## src/rtl/datapath_pkg.sv

```systemverilog
// Shared datapath types: the control state encoding used by the serial adder.
package datapath_pkg;

    typedef enum logic [1:0] {
        IDLE = 2'd0,
        RUN  = 2'd1,
        DONE = 2'd2
    } state_t;

endpackage

```

## src/rtl/full_adder.sv

```systemverilog
// One-bit full adder; the only arithmetic element of the serial adder.
module full_adder (
    input  logic a,
    input  logic b,
    input  logic cin,
    output logic s,
    output logic cout
);

    assign s    = a ^ b ^ cin;
    assign cout = (a & b) | (cin & (a ^ b));

endmodule

```

## src/rtl/serial_adder_ctrl.sv

```systemverilog
// Bit-serial add/subtract unit: one full adder, LSB first, one bit per clock.
// Subtraction is a + ~b + 1, so the inverted operand and a carry-in of 1 are loaded at start.
module serial_adder_ctrl #(
    parameter int WIDTH = 32
) (
    input  logic             clk,
    input  logic             rst,
    input  logic             start,
    input  logic             sub,
    input  logic [WIDTH-1:0] a,
    input  logic [WIDTH-1:0] b,
    output logic             ready,
    output logic             done,
    output logic [WIDTH-1:0] sum,
    output logic             cout,
    output logic             overflow
);
    import datapath_pkg::*;

    localparam int             CW       = (WIDTH > 1) ? $clog2(WIDTH) : 1;
    localparam logic [CW-1:0]  LAST_BIT = CW'(WIDTH - 1);

    state_t           r_state;
    state_t           w_nextState;
    logic [WIDTH-1:0] r_a;
    logic [WIDTH-1:0] r_b;
    logic [WIDTH-1:0] r_sum;
    logic             r_carry;
    logic [CW-1:0]    r_count;
    logic             r_cout;
    logic             r_ovf;
    logic             w_faSum;
    logic             w_faCout;

    full_adder u_fa (
        .a    (r_a[0]),
        .b    (r_b[0]),
        .cin  (r_carry),
        .s    (w_faSum),
        .cout (w_faCout)
    );

    always_ff @(posedge clk or negedge rst) begin
        if (!rst) begin
            r_state <= IDLE;
        end else begin
            r_state <= w_nextState;
        end
    end

    always_comb begin
        w_nextState = r_state;
        ready       = 1'b0;
        done        = 1'b0;
        case (r_state)
            IDLE: begin
                ready = 1'b1;
                if (start) begin
                    w_nextState = RUN;
                end
            end
            RUN: begin
                if (r_count == LAST_BIT) begin
                    w_nextState = DONE;
                end
            end
            DONE: begin
                done        = 1'b1;
                w_nextState = IDLE;
            end
            default: w_nextState = IDLE;
        endcase
    end

    // Counter stops at the last bit index so it never wraps within an operation.
    always_ff @(posedge clk or negedge rst) begin
        if (!rst) begin
            r_a     <= '0;
            r_b     <= '0;
            r_sum   <= '0;
            r_carry <= 1'b0;
            r_count <= '0;
            r_cout  <= 1'b0;
            r_ovf   <= 1'b0;
        end else begin
            case (r_state)
                IDLE: begin
                    if (start) begin
                        r_a     <= a;
                        r_b     <= sub ? ~b : b;
                        r_carry <= sub;
                        r_count <= '0;
                    end
                end
                RUN: begin
                    r_sum   <= {w_faSum, r_sum[WIDTH-1:1]};
                    r_a     <= r_a >> 1;
                    r_b     <= r_b >> 1;
                    r_carry <= w_faCout;
                    if (r_count == LAST_BIT) begin
                        r_cout <= w_faCout;
                        r_ovf  <= r_carry ^ w_faCout;
                    end else begin
                        r_count <= r_count + CW'(1);
                    end
                end
                default: ;
            endcase
        end
    end

    assign sum      = r_sum;
    assign cout     = r_cout;
    assign overflow = r_ovf;

endmodule
```

## config.mk

```make
export PLATFORM = asap7
export DESIGN_NAME = serial_adder_ctrl
export DESIGN_NICKNAME = d
export VERILOG_FILES = /design/src/rtl/datapath_pkg.sv /design/src/rtl/full_adder.sv /design/src/rtl/serial_adder_ctrl.sv
export SDC_FILE = /design/constraint.sdc
export NUM_CORES = 1
export LEC_CHECK = 0
export BUFFER_PORTS_ARGS = -buffer_cell BUFx2_ASAP7_75t_R
export CAP_MARGIN = 20
export CORE_UTILIZATION = 31
export CORNER = TC
export CTS_CLUSTER_SIZE = 25
export DETAILED_ROUTE_END_ITERATION = 12
export GPL_TIMING_DRIVEN = 0
export PLACE_DENSITY = 0.61
export RECOVER_POWER = 100
export SYNTH_ARGS = -nofsm -noshare
export SYNTH_HDL_FRONTEND = slang
export SYNTH_SLANG_ARGS = --single-unit
```

## constraint.sdc

```tcl
# times in ps, capacitances in fF
create_clock -name clk -period 230 [get_ports clk]
set_clock_uncertainty 5 [all_clocks]
set_input_delay 0 -clock clk [delete_from_list [all_inputs] [get_ports clk]]
set_output_delay 0 -clock clk [all_outputs]
set_load 1 [all_outputs]
```

==> metrics.cfg, run 1 <==
[outcome]
run_status=complete, but fails checks
violations=negative setup slack

[sta]
finalHoldViolCount=0
setup_viol_count_final=110
final_worst_setup_slack_ps=-18.2
unrepaired_setup_endpoints_after_global_routing=yes
finalMaxSlewViolations=0
fin_setup_tns_ps=-1063
share_of_the_clock_period_used_by_the_worst_path_after_layout_pct=108
min_period_ps=248
worst_pin_slew_ps=178
worst_slew_margin_rel_pct=44.2
achievable-frequency_mhz=4030
worst_hold_slack_ps=2.61

[power_and_ir_drop]
combinationalPowerShare_pct=52.1
power.share.sequential_pct=36.5
p_leak_nw=86.8
power_per_cell_area_nw_per_um2=24100
internal-power_mw=1.85
swShare_pct=33.6
part_of_the_total_power_dissipated_in_the_clock_network_pct=11.5
power.ir.vdd_worst_mv=7.68
netSwitchingPower_uw=935

[detailed_routing]
routed_wirelength_um=1810
vias_per_cell=6.05
drt-initial-drc-count=123
remaining_drc_errors=0
avgRoutedWirePerCell_um=1.68
num_vias=6529
antenna_violating_nets_post_route=0
drtPass1Iterations=4

[synth]
synth_top_cell_by_area=DFFASRHQNx1_ASAP7_75t_R
yosysSeqAreaShare_pct=50.3
ys_warn_count=1
postSynthCellCount=523
syn_area_um2=79.8
yosys_register_bits=106
syn_area_per_cell_um2=0.153
number_of_distinct_library_cell_variants_in_the_gate_level_netlist_after_synthesis=31
netlist_top_cells_area=DFFASRHQNx1_ASAP7_75t_R (50%), OR3x1_ASAP7_75t_R (7.2%), INVx1_ASAP7_75t_R (5.9%), OA222x2_ASAP7_75t_R (5.5%), XNOR2x2_ASAP7_75t_R (5.0%)
yosysTopAreaCellShare_pct=50.3

[grt]
maximum_number_of_pins_on_one_net_before_global_route_repair=40
first_pass_grt_wire_length_um=2960
grt-ovfl-total=0
number_of_global_route_vias_before_repair=6341
grt.total_usage_pct=6.92

[floorplan]
io_pins=104
floorplan.die.height_um=18.0
die_width_um=18.0
floorplan.rows=59
initial_core_util_pct=31.4
core_area_um2=255
die-area_um2=326

[setup_path]
endpoint_kind=register
timing.critical_path.fanout_max=8
critical_path.top_delay_family=buffers and inverters
critical_path_buffer_and_inverter_count=4
setup.worst_path.start_class=register
worstSetupPathType=reg -> reg
worst_r2r_path_depth=7
crit_cells=7
cp.required_ps=273
critical-path-max-stage-delay_ps=64
cpMaxStageDelayCell=DFFASRHQNx1_ASAP7_75t_R
critical_path.most_common_cell=BUFx6f_ASAP7_75t_R
crit_path_cell_trace=BUFx3 -> INVx3 -> OA21x2 -> BUFx6f -> BUFx6f -> OA211x2 -> AOI21x1
crit_arrival_ps=292

[clock_tree]
cts.sinks=106
clk_latency_ps=68
root_buffer=BUFx4_ASAP7_75t_R
clkTransAtPathRegs_ps=31
clock_path_buffers=2
h-tree-depth=3
cts_tree=built
cts_made_buffers=9

[finish]
layout-drive-gt1-share_pct=53.5
final_nets=1025
n_antenna_cell=0
layout.cells.most_common=BUFx2_ASAP7_75t_R
n_fill_cell=1336
mostFrequentLayoutCells=BUFx2_ASAP7_75t_R (296), INVx1_ASAP7_75t_R (107), DFFASRHQNx1_ASAP7_75t_R (106), TIEHIx1_ASAP7_75t_R (106), OR3x1_ASAP7_75t_R (66)
area_growth_pct=44.9

[placement]
dp_hpwl_um=1230
io_buffers=102
place.gp.congestion=0.514

[worst_hold_path]
worstHoldPathType=in -> reg
worstHoldPathCells=6

[job]
cap_violations=0

## layer usage
metal / routed length [µm] / vias up / share of wire, % / track usage [%]
M1: - / 2530 / - / -
M3: 899 / 318 / 50 / 14.2
M5: 56 / 0 / 3.1 / 1.76
M7: 0 / - / 0 / 0
M2: 703 / 3620 / 39 / 16.0
M4: 148 / 61 / 8.2 / 1.94
M6: 0 / 0 / 0 / 0
## power by group through the flow
stage	registers [mW]	clock network, mW	logic [mW]
final	1.02	0.319	1.45
after global routing	1.03	0.340	1.53
after CTS	1.02	0.328	1.44
after detailed placement	1.04	0	1.29
after global placement	1.04	0	1.27
after floorplan	1.02	0	1.06
## cells by family after synthesis
logic type	after synthesis	synth area share, %
AOI/OAI and AO/OA	149	22.7
xor gates and xnor gates	33	6.63
adders and majority gates	1	0.256
buffers and inverters	151	10.6
DFF	106	50.3
other	1	0.0548
and+or+nand+nor	82	9.39
## worst reg2reg max path, delay by kind of cell (launching register included)
| kind | cells | stage delay (ps) |
|---|---|---|
| buffers and inverters | 4 | 84 |
| AOI/OAI and AO/OA | 3 | 77 |
| DFF | 1 | 64 |
## synth_stat cells
cell	number
INVx1_ASAP7_75t_R	107
DFFASRHQNx1_ASAP7_75t_R	106
OR3x1_ASAP7_75t_R	66
OA21x2_ASAP7_75t_R	36
OA211x2_ASAP7_75t_R	33
AOI21x1_ASAP7_75t_R	32
BUFx2_ASAP7_75t_R	25
OA222x2_ASAP7_75t_R	25
XNOR2x2_ASAP7_75t_R	25
AO21x1_ASAP7_75t_R	10
BUFx3_ASAP7_75t_R	10
AO32x1_ASAP7_75t_R	8
XOR2x2_ASAP7_75t_R	8
BUFx6f_ASAP7_75t_R	6
AND3x1_ASAP7_75t_R	4
OAI21x1_ASAP7_75t_R	3
AND2x2_ASAP7_75t_R	2
INVx2_ASAP7_75t_R	2
NAND2x1_ASAP7_75t_R	2
NAND2x2_ASAP7_75t_R	2
AND2x4_ASAP7_75t_R	1
AND5x1_ASAP7_75t_R	1
AO21x2_ASAP7_75t_R	1
AO31x2_ASAP7_75t_R	1
BUFx4f_ASAP7_75t_R	1
FAx1_ASAP7_75t_R	1
NOR2x1_ASAP7_75t_R	1
NOR2x2_ASAP7_75t_R	1
OR4x1_ASAP7_75t_R	1
OR5x2_ASAP7_75t_R	1
TIEHIx1_ASAP7_75t_R	1
## what timing repair did
action | CTS | global route
hold buffers | 178 | 7
resized for setup | 49 | 8
gates cloned | 3 | 0
setup buffers | 16 | 9
endpoints found under the hold margin | 139 | 4
endpoints found under the setup margin | 103 | 102
pin swaps | 4 | 7
## stage by stage
| step | util (%) | power [mW] | worst slack, ps | instance area (µm²) | cells |
|---|---|---|---|---|---|
| global route | 45.4 | 2.90 | -23.2 | 116 | 1079 |
| global placement | 37.5 | 2.31 | -26.6 | 95.6 | 848 |
| floorplan | - | 2.09 | -6.60 | 84.7 | 628 |
| finish | 45.4 | 2.79 | -18.2 | 116 | 1079 |
| detailed placement | 38.0 | 2.33 | -26.9 | 96.7 | 851 |
| CTS | 45.1 | 2.79 | -16.8 | 115 | 1064 |
## final timing paths
check	start	to	slack, ps
setup / recovery	r_state[0]	r_a[23]	-18
hold / removal	b[6]	r_b[6]	3
setup reg to reg	r_state[0]	r_a[23]	-18
hold reg to reg	r_a[3]	r_a[3]	50
max in group asynchronous	rst	sum[15]	-5
min in group asynchronous	rst	r_b[21]	7
## state kept, by name, indices dropped and copies added, names as in the netlist
name,count
r_a,32
r_count,5
r_state,2
overflow,1
r_carry,1
sum,32
cout,1
r_b,32
## area by class of cell
class / instances / area [µm²] / area share [%]
multi-input cells: 265 / 31.2 / 27.0
well taps: 118 / 3.44 / 2.97
clock inverters: 4 / 0.379 / 0.328
inverters: 109 / 4.81 / 4.16
plain buffers: 41 / 5.13 / 4.44
repair buffers: 318 / 24.4 / 21.1
tie cells: 106 / 4.64 / 4.01
flip-flops and latches: 106 / 40.2 / 34.7
clock buffers: 12 / 1.50 / 1.30
Power figures use the tool's default switching activity.
==> inputs of run 2 (changes only) <==
Settings changed: GPL_TIMING_DRIVEN 0 to unset, SYNTH_HIERARCHICAL set to 1, SYNTH_MINIMUM_KEEP_SIZE set to 0.
==> run 2 against run 1 <==
Against the previous run: the flow still finishes with violations (negative setup slack); first-iteration DRC count up 24%; utilization increased by 0.81 points; cell area decreased by 0.28%; largest cell class unchanged; highest routed layer unchanged.
==> metrics.cfg, run 2 <==
[placement]
dp_hpwl_um=1110  ; was 1230 µm
io_buffers=103  ; was 102
place.gp.congestion=0.531  ; was 0.514
numPlacedInstances=833  ; was 851
place_worst_setup_slack_ps=-15.8  ; was -26.9 ps

[sta]
share_of_the_clock_period_used_by_the_worst_path_after_layout_pct=107  ; was 108%
setup_viol_count_final=92  ; was 110
worst_pin_slew_ps=143  ; was 178 ps
unrepaired_setup_endpoints_after_global_routing=yes  ; unchanged
final_worst_setup_slack_ps=-16.6  ; was -18.2 ps
worst_slew_margin_rel_pct=55.3  ; was 44.2%
min_period_ps=247  ; was 248 ps
finalHoldViolCount=0  ; unchanged
achievable-frequency_mhz=4060  ; was 4030 MHz
finalMaxSlewViolations=0  ; unchanged
worst_hold_slack_ps=8.72  ; was 2.61 ps

[synth]
yosysTopAreaCellShare_pct=50.6  ; was 50.3%
netlist_top_cells_area=DFFASRHQNx1_ASAP7_75t_R (51%), OR3x1_ASAP7_75t_R (7.2%), OA222x2_ASAP7_75t_R (6.6%), XNOR2x2_ASAP7_75t_R (6.1%), INVx1_ASAP7_75t_R (5.8%)  ; was DFFASRHQNx1_ASAP7_75t_R (50%), OR3x1_ASAP7_75t_R (7.2%), INVx1_ASAP7_75t_R (5.9%), OA222x2_ASAP7_75t_R (5.5%), XNOR2x2_ASAP7_75t_R (5.0%)
ys_top_cells_by_count=DFFASRHQNx1_ASAP7_75t_R (106), INVx1_ASAP7_75t_R (106), OR3x1_ASAP7_75t_R (65), OA21x2_ASAP7_75t_R (33), OA211x2_ASAP7_75t_R (32)  ; was INVx1_ASAP7_75t_R (107), DFFASRHQNx1_ASAP7_75t_R (106), OR3x1_ASAP7_75t_R (66), OA21x2_ASAP7_75t_R (36), OA211x2_ASAP7_75t_R (33)
yosys_register_bits=106  ; unchanged
async_reset_ff_share_pct=100  ; unchanged
number_of_distinct_library_cell_variants_in_the_gate_level_netlist_after_synthesis=32  ; was 31
syn_area_per_cell_um2=0.153  ; about the same
dominantRegCellSynth=DFFASRHQNx1_ASAP7_75t_R  ; unchanged
ys_warn_count=33  ; was 1
yosysSeqAreaShare_pct=50.6  ; was 50.3%
postSynthCellCount=520  ; was 523
syn_area_um2=79.4  ; was 79.8 µm²
synth_top_cell_by_area=DFFASRHQNx1_ASAP7_75t_R  ; unchanged

[finish]
area_growth_pct=45.2  ; was 44.9%
mostFrequentLayoutCells=BUFx2_ASAP7_75t_R (305), DFFASRHQNx1_ASAP7_75t_R (106), TIEHIx1_ASAP7_75t_R (106)  ; was BUFx2_ASAP7_75t_R (296), INVx1_ASAP7_75t_R (107), DFFASRHQNx1_ASAP7_75t_R (106), TIEHIx1_ASAP7_75t_R (106), OR3x1_ASAP7_75t_R (66)
final-instance-count-excl-fill=1073  ; was 1079
n_antenna_cell=0  ; unchanged
layout-drive-gt1-share_pct=54.3  ; was 53.5%
final_nets=1021  ; was 1025
layout.cells.most_common=BUFx2_ASAP7_75t_R  ; unchanged

[detailed_routing]
wl_m3_um=911  ; was 899 µm
drt-initial-drc-count=153  ; was 123
routed_wirelength_um=1840  ; was 1810 µm
antenna_violating_nets_post_route=0  ; unchanged
avgRoutedWirePerCell_um=1.71  ; was 1.68 µm
sum_of_routed_wire_segments_on_m2_um=714  ; was 703 µm
num_vias=6620  ; was 6529
vias_per_cell=6.17  ; was 6.05
drtPass1Iterations=4  ; unchanged
remaining_drc_errors=0  ; unchanged
m4RoutedLength_um=160  ; was 148 µm

[floorplan]
die-area_um2=324  ; was 326 µm²
core_area_um2=249  ; was 255 µm²
floorplan.die.height_um=18.0  ; about the same
initial_core_util_pct=31.8  ; was 31.4%
io_pins=104  ; unchanged
die_width_um=18.0  ; about the same
floorplan.rows=58  ; was 59

[clock_tree]
h-tree-depth=3  ; unchanged
cts_tree=built  ; unchanged
clk_latency_ps=69  ; was 68 ps
root_buffer=BUFx4_ASAP7_75t_R  ; unchanged
clock_path_buffers=2  ; unchanged
cts_made_buffers=9  ; unchanged
clkTransAtPathRegs_ps=32  ; was 31 ps
cts.sinks=106  ; unchanged

[power_and_ir_drop]
fin_total_pwr_mw=2.78  ; was 2.79 mW
p_leak_nw=84.6  ; was 86.8 nW
power_per_cell_area_nw_per_um2=24100  ; about the same
power.ir.vdd_worst_mv=7.50  ; was 7.68 mV

[grt]
grt-ovfl-total=0  ; unchanged
number_of_global_route_vias_before_repair=5931  ; was 6341
first_pass_grt_wire_length_um=2840  ; was 2960 µm
maximum_number_of_pins_on_one_net_before_global_route_repair=38  ; was 40
grt.total_usage_pct=6.70  ; was 6.92%

[setup_path]
setup.worst_path.start_class=register  ; unchanged
critical_path_buffer_and_inverter_count=4  ; unchanged
critical_path.startpoint=r_state[0]  ; unchanged
worstSetupPathType=reg -> reg  ; unchanged
cp.required_ps=281  ; was 273 ps
critical_path.top_delay_family=buffers and inverters  ; unchanged
critical-path-max-stage-delay_ps=72  ; was 64 ps
cpMaxStageDelayCell=DFFASRHQNx1_ASAP7_75t_R  ; unchanged
crit_path_cell_trace=BUFx3 -> INVx3 -> BUFx6f -> OAI21x1 -> BUFx3 -> AO32x1  ; was BUFx3 -> INVx3 -> OA21x2 -> BUFx6f -> BUFx6f -> OA211x2 -> AOI21x1
crit_arrival_ps=298  ; was 292 ps
critical_path.most_common_cell=BUFx3_ASAP7_75t_R  ; was BUFx6f_ASAP7_75t_R
regToRegStartpoint=r_state[0]  ; unchanged
timing.critical_path.fanout_max=8  ; unchanged
endpoint_kind=register  ; unchanged

[job]
cap_violations=0  ; unchanged

[worst_hold_path]
worstHoldPathType=in -> async  ; was in -> reg

[outcome]
run_status=complete, but fails checks  ; unchanged
violations=negative setup slack  ; unchanged

-- run 2: changes by cell type in the layout (fill, tap and decap cells not counted), moves of 2 or more --
| cell | change |
|---|---|
| BUFx4f_ASAP7_75t_R | -3 |
| XNOR2x2_ASAP7_75t_R | +5 |
| AND3x1_ASAP7_75t_R | +2 |
| XOR2x2_ASAP7_75t_R | -5 |
| AO21x1_ASAP7_75t_R | -3 |
| AO32x1_ASAP7_75t_R | -5 |
| INVx3_ASAP7_75t_R | +3 |
| INVx2_ASAP7_75t_R | +4 |
| OA21x2_ASAP7_75t_R | -3 |
| OA222x2_ASAP7_75t_R | +5 |
| INVx1_ASAP7_75t_R | -4 |
| BUFx2_ASAP7_75t_R | +9 |
| BUFx3_ASAP7_75t_R | -8 |
-- run 2: cell families (layout without fill, tap and decap cells) --
group | count (synthesis) | after routing | share of synthesized area, %
AOI/OAI and AO/OA | 142 | 142 | 22.3
xor gates and xnor gates | 33 | 33 | 6.66
buffers and inverters | 153 | 485 | 10.6
DFF | 106 | 106 | 50.6
adders and majority gates | 1 | 1 | 0.257
other | 1 | 106 | 0.0551
and+or+nand+nor | 84 | 84 | 9.51
-- run 2: layout make-up --
class                           count  area, µm²
Multi-Input combinational cell    260       31.1
Clock inverter                      6      0.787
Tie cell                          106       4.64
Timing Repair Buffer              358       29.1
Clock buffer                       10       1.12
Tap cell                          116       3.38
Sequential cell                   106       40.2
Inverter                          111       5.02
Fill cell                        1228        134
-- run 2: repair_timing --
item / 4_1_cts / 5_1_grt
setup buffers: 7 / 10
hold endpoints to repair: 174 / 10
hold buffers: 174 / 26
pin swaps: 3 / 23
gates cloned: 3 / 5
setup endpoints to repair: 79 / 104
gates resized for setup: 35 / 21
-- run 2: path summary, 6_finish.rpt --
check,end,slack (ps),cells after the start
max,r_b[31],-17,6
min,sum[18],9,5
max reg2reg,r_b[31],-17,6
min reg2reg,r_a[4],49,1
max in group asynchronous,r_b[5],144,6
min in group clk,r_a[6],9,7
-- run 2: through the flow --
step	TNS, ps	area [µm²]	util, %
final	-780	115	46.2
after global routing	-1510	115	46.2
after CTS	-668	112	44.9
after detailed placement	-492	95.1	38.1
after global placement	-443	95.1	38.1
after floorplan	0	84.1	-
-- run 2: where the power goes --
group	internal (mW)	switching (mW)	leakage [nW]	total (mW)
clock	0.105	0.198	2.09	0.302
sequential	0.882	0.135	18.7	1.02
combinational	0.841	0.619	63.8	1.46
total	1.83	0.951	84.6	2.78
-- run 2: per-layer routing --
layer,vias up,GRT usage (%),part of all wire (%)
M7,-,0,0
M6,0,0,0
M5,0,1.71,2.8
M4,62,2.28,8.7
M3,332,13.5,50
M2,3709,15.4,39
M1,2517,-,-
-- run 2: worst register-to-register path, delay by kind of cell, from the launching register on --
kind,cells,stage delay (ps)
flops,1,72
compound gates,2,67
buf+inv,4,90
==> inputs of run 3 (changes only) <==
Settings changed: SKIP_LAST_GASP set to 1.
==> run 3 against run 2 <==
Against the previous run: the flow still finishes with violations (negative setup slack); critical path type unchanged; register-to-register slack about the same; sequential share of layout area about the same; largest cell class unchanged; flip-flop and latch count unchanged.
==> metrics.cfg, run 3 (synthesis results as in run 2) <==
[outcome]
run_status=complete, but fails checks  ; unchanged
violations=negative setup slack  ; unchanged

[clock_tree]
cts_tree=built  ; unchanged
clk_latency_ps=70  ; was 69 ps
h-tree-depth=3  ; unchanged
root_buffer=BUFx4_ASAP7_75t_R  ; unchanged
cts_made_buffers=9  ; unchanged
cts.sinks=106  ; unchanged
clock_path_buffers=2  ; unchanged
clkTransAtPathRegs_ps=34  ; was 32 ps

[finish]
layout.cells.most_common=BUFx2_ASAP7_75t_R  ; unchanged
area_growth_pct=45.1  ; was 45.2%
sequential_cell_area_in_the_final_layout_um2=40.2  ; unchanged
layout.core_utilization_pct=46.2  ; about the same
n_antenna_cell=0  ; unchanged
final_nets=1021  ; unchanged
multi_input_gate_area_in_the_final_layout_um2=31.1  ; unchanged
n_fill_cell=1234  ; was 1228
layout-drive-gt1-share_pct=54.2  ; was 54.3%
mostFrequentLayoutCells=BUFx2_ASAP7_75t_R (305), DFFASRHQNx1_ASAP7_75t_R (106), TIEHIx1_ASAP7_75t_R (106)  ; unchanged

[detailed_routing]
antenna_violating_nets_post_route=0  ; unchanged
vias_per_cell=6.20  ; was 6.17
avgRoutedWirePerCell_um=1.71  ; about the same
sum_of_routed_wire_segments_on_m2_um=706  ; was 714 µm
remaining_drc_errors=0  ; unchanged
num_vias=6651  ; was 6620
routed_wirelength_um=1830  ; was 1840 µm
m4RoutedLength_um=158  ; was 160 µm
wl_m3_um=913  ; was 911 µm
drt-initial-drc-count=166  ; was 153
drtPass1Iterations=4  ; unchanged

[sta]
finalHoldViolCount=0  ; unchanged
share_of_the_clock_period_used_by_the_worst_path_after_layout_pct=108  ; was 107%
setup_viol_count_final=99  ; was 92
finalMaxSlewViolations=0  ; unchanged
worst_slew_margin_rel_pct=55.3  ; about the same
min_period_ps=247  ; about the same
unrepaired_setup_endpoints_after_global_routing=yes  ; unchanged
worst_pin_slew_ps=143  ; about the same
achievable-frequency_mhz=4040  ; was 4060 MHz
final_worst_setup_slack_ps=-17.4  ; was -16.6 ps
worst_hold_slack_ps=7.72  ; was 8.72 ps
fin_setup_tns_ps=-903  ; was -780 ps

[worst_hold_path]
worstHoldPathType=in -> reg  ; was in -> async

[setup_path]
timing.critical_path.fanout_max=8  ; unchanged
cp.required_ps=281  ; about the same
endpoint_kind=register  ; unchanged
cpMaxStageDelayCell=DFFASRHQNx1_ASAP7_75t_R  ; unchanged
crit_path_cell_trace=BUFx3 -> INVx3 -> BUFx6f -> OAI21x1 -> BUFx3 -> AO32x1  ; unchanged
worstSetupPathType=reg -> reg  ; unchanged
critical_path.most_common_cell=BUFx3_ASAP7_75t_R  ; unchanged
setup.worst_path.start_class=register  ; unchanged
critical-path-max-stage-delay_ps=72  ; about the same
crit_arrival_ps=299  ; was 298 ps

[placement]
place_worst_setup_slack_ps=-15.8  ; unchanged
place.gp.congestion=0.531  ; unchanged
io_buffers=103  ; unchanged
dp_hpwl_um=1110  ; unchanged

[power_and_ir_drop]
power.ir.vdd_worst_mv=7.34  ; was 7.50 mV
power_per_cell_area_nw_per_um2=24100  ; about the same
p_leak_nw=84.6  ; about the same

[floorplan]
floorplan.die.height_um=18.0  ; unchanged
floorplan.rows=58  ; unchanged
die-area_um2=324  ; unchanged
initial_core_util_pct=31.8  ; unchanged
io_pins=104  ; unchanged
core_area_um2=249  ; unchanged
die_width_um=18.0  ; unchanged

[grt]
grt-ovfl-total=0  ; unchanged
number_of_global_route_vias_before_repair=5941  ; was 5931
first_pass_grt_wire_length_um=2840  ; unchanged
maximum_number_of_pins_on_one_net_before_global_route_repair=38  ; unchanged
grt.total_usage_pct=6.70  ; about the same

[job]
cap_violations=0  ; unchanged

[run 3: cell count changes in the layout (fill, tap and decap cells not counted)]
cell / delta
BUFx3_ASAP7_75t_R: -2
BUFx6f_ASAP7_75t_R: +2
BUFx12f_ASAP7_75t_R: -1
BUFx4f_ASAP7_75t_R: +1
INVx1_ASAP7_75t_R: +1
INVx2_ASAP7_75t_R: -1
[run 3: layer usage]
metal	GRT usage (%)	up-vias	part of all wire (%)
M1	-	2517	-
M6	0	0	0
M7	0	-	0
M3	13.5	349	50
M2	15.3	3723	39
M4	2.28	62	8.6
M5	1.71	0	2.8
[run 3: final timing paths]
check	startpoint	endpoint	slack [ps]	cells past startpoint
worst min-delay path	a[6]	r_a[6]	8	7
worst max register to register	r_state[0]	r_b[31]	-17	6
worst max-delay path	r_state[0]	r_b[31]	-17	6
worst min register to register	r_a[6]	r_a[6]	49	1
max in group asynchronous	rst	r_b[6]	144	6
min in group asynchronous	rst	sum[18]	9	5
[run 3: metrics by stage]
step,total power [mW],instances,area [µm²]
after floorplan,2.07,625,84.1
after global placement,2.30,833,95.1
after detailed placement,2.31,833,95.1
after CTS,2.73,1033,112
after global routing,2.88,1073,115
final,2.77,1073,115
[run 3: what timing repair did]
item	4_1_cts	5_1_grt
setup buffers	7	10
pin swaps	3	15
resized for setup	32	23
hold buffers	174	26
hold endpoints to repair	174	10
endpoints found under the setup margin	79	104
gates cloned	3	5
[run 3: report_power, final]
group          internal, mW  total [mW]  switching (mW)
registers             0.882        1.02           0.135
logic                 0.836        1.45           0.617
clock network         0.105       0.303           0.199
[run 3: area by class of cell]
cell class              instances  area share (%)
multi-input cells             260            27.0
tie cells                     106            4.02
inverters                     111            4.34
repair buffers                358            25.2
flip-flops and latches        106            34.8
clock inverters                 6           0.683
clock buffers                  10           0.974
well taps                     116            2.93
[run 3: worst max-delay path: cells and delay by family, from the launching register on]
kind / cells / cell delay (ps)
buf+inv: 4 / 88
flops: 1 / 72
compound gates: 2 / 67
